**src/rtl/mem_arb_pkg.sv**
```systemverilog
// Shared constants for the two-requester memory arbiter: FSM state encoding,
// requester ids and the ReadWrite sense used by the memory.
package mem_arb_pkg;

  localparam logic [1:0] IDLE   = 2'd0;
  localparam logic [1:0] ACCESS = 2'd1;
  localparam logic [1:0] RESP   = 2'd2;

  localparam logic REQ_A = 1'b0;
  localparam logic REQ_B = 1'b1;

  localparam logic RW_READ  = 1'b1;
  localparam logic RW_WRITE = 1'b0;

endpackage

```
**src/rtl/memory_arbiter_rr_arbiter2.sv**
```systemverilog
// Combinational two-way round-robin pick: a lone requester always wins,
// and on a tie the requester that was not granted last time wins.
module rr_arbiter2
  import mem_arb_pkg::*;
(
  input  logic [1:0] req,
  input  logic       last,
  output logic       grant,
  output logic       any
);

  always_comb begin
    grant = REQ_A;
    if (req == 2'b11) begin
      grant = ~last;
    end else if (req[1]) begin
      grant = REQ_B;
    end
  end

  assign any = |req;

endmodule

```
**src/rtl/memory_arbiter.sv**
```systemverilog
// Shares one single-port memory between fetch (A) and load/store (B), one access
// at a time in a fixed IDLE/ACCESS/RESP sequence. Define MEM_ARB_STATS_EN for grant counters.
module memory_arbiter
  import mem_arb_pkg::*;
#(
  parameter int ADDR_W = 4,
  parameter int DATA_W = 16
) (
  input  logic              Clock,
  input  logic              Reset,
  input  logic              ReqA,
  input  logic              ReqB,
  input  logic              RwA,
  input  logic              RwB,
  input  logic [ADDR_W-1:0] AddrA,
  input  logic [ADDR_W-1:0] AddrB,
  input  logic [DATA_W-1:0] WDataA,
  input  logic [DATA_W-1:0] WDataB,
  output logic              ReadyA,
  output logic              ReadyB,
  output logic [DATA_W-1:0] RDataA,
  output logic [DATA_W-1:0] RDataB,
  output logic              MemEnable,
  output logic              MemReadWrite,
  output logic [ADDR_W-1:0] MemAddress,
  output logic [DATA_W-1:0] MemDataIn,
`ifdef MEM_ARB_STATS_EN
  output logic [15:0]       GrantCntA,
  output logic [15:0]       GrantCntB,
`endif
  input  logic [DATA_W-1:0] MemDataOut
);

  logic [1:0]        r_state;
  logic              r_lastGrant;
  logic              r_winner;
  logic              r_readyA;
  logic              r_readyB;
  logic [DATA_W-1:0] r_rDataA;
  logic [DATA_W-1:0] r_rDataB;
  logic              r_memEnable;
  logic              r_memReadWrite;
  logic [ADDR_W-1:0] r_memAddress;
  logic [DATA_W-1:0] r_memDataIn;

  logic              w_grant;
  logic              w_any;
  logic              w_selRw;
  logic [ADDR_W-1:0] w_selAddr;
  logic [DATA_W-1:0] w_selWData;

  rr_arbiter2 u_rr (
    .req   ({ReqB, ReqA}),
    .last  (r_lastGrant),
    .grant (w_grant),
    .any   (w_any)
  );

  assign w_selRw    = (w_grant == REQ_B) ? RwB    : RwA;
  assign w_selAddr  = (w_grant == REQ_B) ? AddrB  : AddrA;
  assign w_selWData = (w_grant == REQ_B) ? WDataB : WDataA;

  // The memory-side registers double as the latched request fields, so they
  // are loaded at grant time and hold steady through ACCESS.
  always_ff @(posedge Clock) begin
    if (Reset) begin
      r_state        <= IDLE;
      r_lastGrant    <= REQ_B;
      r_winner       <= REQ_A;
      r_readyA       <= 1'b0;
      r_readyB       <= 1'b0;
      r_rDataA       <= '0;
      r_rDataB       <= '0;
      r_memEnable    <= 1'b0;
      r_memReadWrite <= RW_READ;
      r_memAddress   <= '0;
      r_memDataIn    <= '0;
    end else begin
      case (r_state)
        IDLE: begin
          if (w_any) begin
            r_winner       <= w_grant;
            r_memEnable    <= 1'b1;
            r_memReadWrite <= w_selRw;
            r_memAddress   <= w_selAddr;
            r_memDataIn    <= w_selWData;
            r_state        <= ACCESS;
          end
        end
        ACCESS: begin
          r_memEnable <= 1'b0;
          if (r_memReadWrite == RW_READ) begin
            if (r_winner == REQ_A) r_rDataA <= MemDataOut;
            else                   r_rDataB <= MemDataOut;
          end
          if (r_winner == REQ_A) r_readyA <= 1'b1;
          else                   r_readyB <= 1'b1;
          r_state <= RESP;
        end
        RESP: begin
          r_readyA    <= 1'b0;
          r_readyB    <= 1'b0;
          r_lastGrant <= r_winner;
          r_state     <= IDLE;
        end
        default: r_state <= IDLE;
      endcase
    end
  end

  assign ReadyA       = r_readyA;
  assign ReadyB       = r_readyB;
  assign RDataA       = r_rDataA;
  assign RDataB       = r_rDataB;
  assign MemEnable    = r_memEnable;
  assign MemReadWrite = r_memReadWrite;
  assign MemAddress   = r_memAddress;
  assign MemDataIn    = r_memDataIn;

`ifdef MEM_ARB_STATS_EN
  logic [15:0] r_grantCntA;
  logic [15:0] r_grantCntB;

  // Saturating per-requester grant counters, bumped once per completed transaction.
  always_ff @(posedge Clock) begin
    if (Reset) begin
      r_grantCntA <= '0;
      r_grantCntB <= '0;
    end else if (r_state == RESP) begin
      if (r_winner == REQ_A && r_grantCntA != 16'hFFFF) r_grantCntA <= r_grantCntA + 16'd1;
      if (r_winner == REQ_B && r_grantCntB != 16'hFFFF) r_grantCntB <= r_grantCntB + 16'd1;
    end
  end

  assign GrantCntA = r_grantCntA;
  assign GrantCntB = r_grantCntB;
`endif

endmodule
```
**config.mk**
```make
export PLATFORM = asap7
export DESIGN_NAME = memory_arbiter
export DESIGN_NICKNAME = d
export VERILOG_FILES = /design/src/rtl/mem_arb_pkg.sv /design/src/rtl/memory_arbiter_rr_arbiter2.sv /design/src/rtl/memory_arbiter.sv
export SDC_FILE = /design/constraint.sdc
export NUM_CORES = 1
export LEC_CHECK = 0
export ABC_AREA = 1
export BUFFER_PORTS_ARGS = -buffer_cell BUFx2_ASAP7_75t_R
export CORE_MARGIN = 1
export CORE_UTILIZATION = 52
export CORNER = TC
export DETAILED_ROUTE_END_ITERATION = 8
export GPL_TIMING_DRIVEN = 0
export MAX_ROUTING_LAYER = M5
export PLACE_DENSITY = 0.88
export SKIP_CTS_REPAIR_TIMING = 1
export SYNTH_ARGS = -nofsm -noshare
export SYNTH_HDL_FRONTEND = slang
export SYNTH_SLANG_ARGS = --single-unit
```
**constraint.sdc**
```tcl
# times in ps, capacitances in fF
create_clock -name Clock -period 270 [get_ports Clock]
set_input_delay 54 -clock Clock [delete_from_list [all_inputs] [get_ports Clock]]
set_output_delay 54 -clock Clock [all_outputs]
set_load 1 [all_outputs]
```
## Yosys cells after proc, flatten, opt, wreduce, memory -nomap -nowiden

Index checks and enable logic that the tools add are counted.

- Input port bits: 62
- Flip-flop bits (word level): 60
- Logic and storage cells: 42
- Output and inout port bits: 56

- Muxes and demuxes: 13
- Equal/unequal tests: 6
- Reduce and logical (&&, ||, !) cells: 10
- Bitwise logic cells: 2

Operator list:

| cell | number |
|---|---|
| two-way mux 16 bit | 1 |
| AND reduction 2 bit | 4 |
| two-way mux 1 bit | 6 |
| case mux 1 bit (2 select lines) | 3 |
| AND reduction 3 bit | 2 |
| equality test 2 bit (second input constant) | 2 |
| two-way mux 4 bit | 1 |
| != test 2 bit (second input constant) | 2 |
| case mux 2 bit (2 select lines) | 1 |
| nonzero test 2 bit | 2 |
| equality test 2 x 1 -> 1 bit (second input constant) | 1 |
| logical NOT 2 bit | 1 |
| two-way mux 2 bit | 1 |
| != test 2 x 1 -> 1 bit (second input constant) | 1 |
| inverter 1 bit | 2 |
| OR reduction 2 bit | 1 |

## Depth between registers and ports, before layout

Gate-level depths: netlist (run 1).

- Depth after elaboration: 3
- Depth in mapped cells: 6
- Gate-level depth less buffers: 5

## By module

A second synthesis (run 1) with hierarchy kept.

- Cell total of the unflattened synthesis: 400
- Area, all modules: 50.957 um2

Modules (own cells, without submodules):

| module | seq. area each (um2) | area each (um2) | cells each | times used |
|---|---|---|---|---|
| memory_arbiter | 17.496 | 50.695 | 397 | 1 |
| rr_arbiter2 | 0.000 | 0.262 | 3 | 1 |

## Worst setup path after synthesis (run 1)

Ideal clock, no wire load.

- Path type: reg-to-reg
- Start point: register r_state[1]
- End point: register r_memDataIn[10] (netlist: MemDataIn[10])
- Path slack: 55.1 ps
- Period minus slack after synthesis: 214.9 ps
- Cell stages (with the launch flop): 7
- Setup time: 21.0 ps
- Buffers on the path: 1
- Required time: 249.0 ps
- Arrival: 193.9 ps
- Cells stage by stage: DFFHQNx1 -> NAND2x2 -> NOR2x2 -> BUFx12f -> OAI21x1 -> INVx1 -> AOI21x1

- Word-level cells in the longest chain between the ends: 2

Ends and longest elaborated chain:

| item | line | text |
|---|---|---|
| start, declared | memory_arbiter.sv:34 | `logic [1:0] r_state;` |
| start signal, assigned | memory_arbiter.sv:67 | `r_state <= IDLE;` |
| start signal, assigned | memory_arbiter.sv:87 | `r_state <= ACCESS;` |
| start signal, assigned | memory_arbiter.sv:98 | `r_state <= RESP;` |
| logical NOT 2 bit | memory_arbiter.sv:79 | `case (r_state)` |
| AND reduction 2 bit (no line) | n/a |  |
| end signal, assigned | memory_arbiter.sv:86 | `r_memDataIn <= w_selWData;` |
| end, declared | memory_arbiter.sv:44 | `logic [DATA_W-1:0] r_memDataIn;` |

Every way passes these cells.
A chain may end at the register's enable or synchronous reset.

## Worst setup path after layout (run 1)

- Start point: register r_state[1]
- End point: register r_rDataA[13] (netlist: RDataA[13])

- Word-level cells in the longest chain between the ends: 2

Ends and longest elaborated chain:

| item | line | text |
|---|---|---|
| equality test 2 x 1 -> 1 bit | memory_arbiter.sv:79 |  |
| AND reduction 3 bit (no line) | n/a |  |
| end signal, assigned | memory_arbiter.sv:93 | `if (r_winner == REQ_A) r_rDataA <= MemDataOut;` |
| end, declared | memory_arbiter.sv:39 | `logic [DATA_W-1:0] r_rDataA;` |

Every way passes these cells.

==> results of run 1 <==
## worst min-delay path, cell delays in order
cell and delay, ps:
BUFx2 15, NAND2x1 12, AOI21x1 10
## registers in the layout (all words and copies together), names as in the netlist
signal        cells
ReadyB            1
ReadyA            1
MemDataIn        16
r_state           2
MemReadWrite      1
MemAddress        4
RDataA           16
r_winner          1
MemEnable         1
RDataB           16
r_lastGrant       1
## cell type report
cell class | instances | area (um2)
Fill cell | 455 | 27.15
Clock buffer | 15 | 2.172
Timing Repair Buffer | 117 | 8.529
Buffer | 24 | 2.362
Tap cell | 68 | 1.983
Multi-Input combinational cell | 206 | 21.17
Sequential cell | 60 | 17.50
Inverter | 121 | 5.395
## synth_stat cells
cell      number  area (um2)
INVx1        116       5.074
DFFHQNx1      60       17.50
AOI21x1       54       6.299
OAI21x1       43       5.016
AO21x1        33       2.887
OR3x1         33       2.887
NAND2x1       24       2.100
BUFx2         14       1.021
NOR2x1         8      0.6998
BUFx3          6      0.5249
OA21x2         4      0.4082
INVx2          3      0.1750
AND2x2         2      0.1750
BUFx12f        2      0.5249
BUFx6f         2      0.2916
INVx3          2      0.1458
NOR2x2         2      0.2916
AND3x1         1     0.08748
AOI211x1       1      0.1750
NAND2x2        1      0.1458
## final timing paths
check        slack [ps]  startpoint       endpoint
max reg2reg          32  r_state[1]     RDataA[13]
min                  10    AddrA[1]  MemAddress[1]
max                  32  r_state[1]     RDataA[13]
min reg2reg          61   MemEnable      MemEnable
## where the power goes
| group | internal, mW | leakage [nW] | switching [mW] | total, mW |
|---|---|---|---|---|
| combinational | 0.0760 | 34.1 | 0.107 | 0.183 |
| clock | 0.151 | 2.93 | 0.100 | 0.251 |
| sequential | 0.289 | 13.4 | 0.0105 | 0.300 |
## logic make-up (layout without fill, tap and decap cells)
family | after synthesis | count (layout) | share of synthesized area, %
flops | 60 | 60 | 37.69
simple gates | 71 | 71 | 13.76
compound gates | 135 | 135 | 31.85
buf+inv | 145 | 277 | 16.71
## routing by layer
layer,GRT usage (%),wire [um],share of wire (%),vias up
M1,-,-,-,1516
M2,20.43,376,39,1830
M3,16.83,426,44,268
M4,5.681,135,14,43
M5,2.270,29,3.0,0
M6,-,0,0,0
M7,-,0,0,-
==> results by group, run 1 <==
Run status
  – Status: completed

Clock network
  – H-tree depth: 3
  – Cts bufs inserted: 9
  – CTS sink count: 60
  – Clock buffer depth: 2
  – Later-pin clock latency in the skew report: 63 ps
  – Root Driver: BUFx2
  – TritonCTS clock tree: done
  – CTS clock-pin slew for the worst setup and hold paths: 33 ps

Floorplanning
  – Rows: 34
  – Die area: 131.1 um2
  – Starting Density: 53.82%
  – Core ar.: 86.26 um2
  – Num ports: 118
  – Die Wd: 11.45 um
  – Die H: 11.45 um

Worst setup path
  – FF-to-FF path depth: 5
  – Worst EP required: 317 ps
  – Critical path cell sequence: INVx2, NOR2x1, BUFx2, AO21x1, AOI21x1
  – Crit path DAT: 286 ps
  – Crit path buf inv count: 2
  – Crit path kind: flip-flop to flip-flop
  – CP max-delay cell: DFFHQNx1
  – Critical Path Stages: 5
  – CP top delay family: flip-flops
  – Startpoint Class: flip-flop
  – CP peak stage delay: 83 ps
  – CP endpoint kind: flip-flop
  – CP Max Fanout: 10

Layout
  – Diodes inserted: 0
  – Post-route cell area: 59.11 um2
  – Ratio of cells with drive above 1 in the final layout: 31.31%
  – Layout Nets: 601
  – Commonest non-fill, non-tap cell in the layout: BUFx2
  – Post-Layout Cell Count: 611
  – Commonest non-fill, non-tap cells in the layout: BUFx2, INVx1, DFFHQNx1
  – Finished Core Util: 68.53%
  – Area growth syn-to-layout: 27.32%

Detailed routing
  – WL/cell: 1.583 um
  – Via Count: 3657
  – Vias per inst: 5.985
  – Total wire length: 967 um
  – # DRC: 0
  – 1st-pass router iterations: 2
  – DRT antenna net count: 0
  – DRC marker count from the first detailed-route iteration: 87

Timing
  – Setup WS post-layout: 31.75 ps
  – Worst rel slew slack: 77.08%
  – Final setup violation count: 0
  – Fin. Hold Viols: 0
  – Tcrit/Tclk final: 88.24%
  – Worst clock skew: 5.507 ps
  – Min Clock Period, post-route: 238.3 ps
  – Slew Limit Fails: 0
  – Worst Tran Pin Value: 73.35 ps
  – Max Fclk: 4197 MHz
  – Tightest hold margin: 9.593 ps
  – RSZ-0062 raised after global routing: false
  – Setup TNS: 0 ps

Job
  – Max-Cap Viols: 0

Global routing
  – GR Overflow Total: 0
  – First-pass GRT wire length: 1.598 mm
  – GRT Util Overall: 11.96%
  – Vias in the first global route: 3538
  – Largest net degree at the start of global routing: 11

Place
  – Place WS: 39.15 ps
  – Dpl hpwl: 793 um
  – Routability Congestion: 0.5819
  – Dpl cells: 596
  – I/O Buffers: 117
  – Area after DPL: 56.93 um2

Power
  – Overall Power: 0.7330 mW
  – Leak Pwr: 50.37 nW
  – Pwr dens: 12400 nW/um2
  – Worst VDD drop: 4208 uV

Hold path
  – Hold Crit Class: input port to flip-flop
  – WHS Path Cells: 3

Logic synthesis
  – Synthesized cell area: 46.42 um2
  – Synth unique cells: 20
  – Sequential area share after synthesis: 37.69%
  – Syn Nets: 473
  – FF+latch count, synth: 60
  – Synthesized instance count: 411
  – Synth warn: 1
  – Avg Inst Size Synth: 0.1130 um2
No activity file was read; power rests on OpenSTA's default activity.
==> run 2: changes to the inputs <==
ABC_AREA = unset   (was 1)
CORE_UTILIZATION = 50   (was 52)
PLACE_DENSITY = 0.87   (was 0.88)
==> run 2 against run 1 <==
Global-route usage is 0.080 points higher. Non-clock buffer count fell by 1. Highest routed layer unchanged. Critical path type unchanged. Critical path depth unchanged.
==> results by group, run 2 <==
Floorplanning
  – Die H: 10.84 um
  – Num ports: 118
  – Core ar.: 76.05 um2
  – Die area: 117.6 um2
  – Starting Density: 51.42%
  – Die Wd: 10.84 um
  – Rows: 32

Timing
  – Setup TNS: 0 ps
  – Fin. Hold Viols: 0
  – Worst Tran Pin Value: 57.20 ps
  – Max Fclk: 4085 MHz
  – Final setup violation count: 0
  – Tightest hold margin: 4.153 ps
  – Worst rel slew slack: 82.13%
  – Slew Limit Fails: 0
  – Worst clock skew: 5.121 ps
  – Tcrit/Tclk final: 90.67%
  – Min Clock Period, post-route: 244.8 ps
  – RSZ-0062 raised after global routing: false
  – Setup WS post-layout: 25.20 ps

Layout
  – Commonest non-fill, non-tap cell in the layout: BUFx2
  – Layout Nets: 506
  – Post-Layout Cell Count: 513
  – Ratio of cells with drive above 1 in the final layout: 52.78%
  – Finished Core Util: 68.58%
  – Post-route cell area: 52.15 um2
  – Commonest non-fill, non-tap cells in the layout: BUFx2, INVx1, DFFHQNx1
  – Area growth syn-to-layout: 33.37%
  – Fillers: 430
  – Diodes inserted: 0

Run status
  – Status: completed

Global routing
  – Vias in the first global route: 3078
  – First-pass GRT wire length: 1.431 mm
  – Largest net degree at the start of global routing: 12
  – GR Overflow Total: 0
  – GRT Util Overall: 12.04%

Place
  – Dpl hpwl: 671.3 um
  – Area after DPL: 49.50 um2
  – Dpl cells: 497
  – I/O Buffers: 117
  – Routability Congestion: 0.5756
  – Place WS: 30.50 ps

Logic synthesis
  – Commonest cells in the netlist: INVx1, DFFHQNx1, OA211x2
  – Area leader, netlist: DFFHQNx1
  – Synth unique cells: 20
  – Synthesized cell area: 39.10 um2
  – Synthesized instance count: 316
  – FF+latch count, synth: 60
  – Sequential area share after synthesis: 44.74%
  – Synth warn: 1
  – Synth top area cells: DFFHQNx1, OA211x2, AO21x1
  – Syn Nets: 378
  – Avg Inst Size Synth: 0.1237 um2
  – Top_reg_cell synth: DFFHQNx1
  – Top cell type's share of synthesized area: 44.74%
  – Top-count cell post-synth: INVx1
  – Fraction of registers with async set/reset: 0%

Job
  – Max-Cap Viols: 0

Power
  – Worst VDD drop: 4790 uV
  – Overall Power: 0.7572 mW
  – Pwr dens: 14520 nW/um2
  – Leak Pwr: 48.74 nW

Clock network
  – Clock buffer depth: 2
  – H-tree depth: 3
  – TritonCTS clock tree: done
  – CTS clock-pin slew for the worst setup and hold paths: 33 ps
  – Root Driver: BUFx2
  – CTS sink count: 60
  – Later-pin clock latency in the skew report: 61 ps
  – Cts bufs inserted: 9

Worst setup path
  – Worst EP required: 318 ps
  – CP endpoint kind: flip-flop
  – CP Max Fanout: 10
  – Crit path kind: flip-flop to flip-flop
  – Flop2flop setup slack: 25 ps
  – Startpoint Class: flip-flop
  – Crit path DAT: 293 ps

Detailed routing
  – DR WL M4: 106 um
  – DR WL M3: 368 um
  – Vias per inst: 6.127
  – WL/cell: 1.706 um
  – # DRC: 0
  – M2 WL: 358 um
  – DRC marker count from the first detailed-route iteration: 79
  – Via Count: 3143
  – 1st-pass router iterations: 4
  – Total wire length: 875 um
  – DRT antenna net count: 0

Hold path
  – Hold Crit Class: input port to flip-flop
## run 2: changes by cell type after synthesis, sizes merged, moves of 2 or more
cell / delta
INV: -58
AOI21: -54
OA211: +54
OAI21: -41
OR3: -32
AND2: +19
AO21: +14
NAND2: +9
NOR2: -9
OR4: +2
## run 2: worst max-delay path, stage by stage (launching register included)
cell	delay, ps
DFFHQNx1	78
INVx2	19
OR4x2	58
BUFx4f	33
NAND2x1	13
OA211x2	28
## run 2: logic make-up (layout without fill, tap and decap cells)
logic type      after synthesis  count (layout)  share of synthesized area (%)
compound gates              109             109                          29.08
buf+inv                      86             219                          12.38
flops                        60              60                          44.74
simple gates                 61              61                          13.80
## run 2: area by class of cell
cell class / count / area [um2] / area share (%)
sequential: 60 / 17.50 / 33.55
clock inverter: 1 / 0.07290 / 0.1398
clock buffer: 15 / 2.581 / 4.948
inverter: 63 / 2.770 / 5.312
multi-input combinational: 170 / 16.77 / 32.15
buffer: 23 / 2.070 / 3.970
tap: 64 / 1.866 / 3.578
timing repair buffer: 117 / 8.529 / 16.35
## run 2: path summary, 6_finish.rpt
check,startpoint,endpoint,cells after the start
max,r_state[1],RDataA[13],5
max reg2reg,r_state[1],RDataA[13],5
min,Reset,ReadyA,2
min reg2reg,MemEnable,MemEnable,3
## run 2: where the power goes
group          leakage [nW]  switching [mW]  internal, mW  total (mW)
clock                  3.76           0.101         0.191       0.292
combinational          31.5          0.0690        0.0886       0.158
sequential             13.4          0.0119         0.295       0.307
total                  48.7           0.182         0.575       0.757
## run 2: routing by layer
| metal | vias to the layer above | share of wire, % | GRT usage [%] |
|---|---|---|---|
| M4 | 56 | 12 | 5.048 |
| M6 | 0 | 0 | - |
| M2 | 1582 | 41 | 20.44 |
| M5 | 0 | 4.7 | 3.715 |
| M3 | 210 | 42 | 16.54 |
| M7 | - | 0 | - |
| M1 | 1295 | - | - |
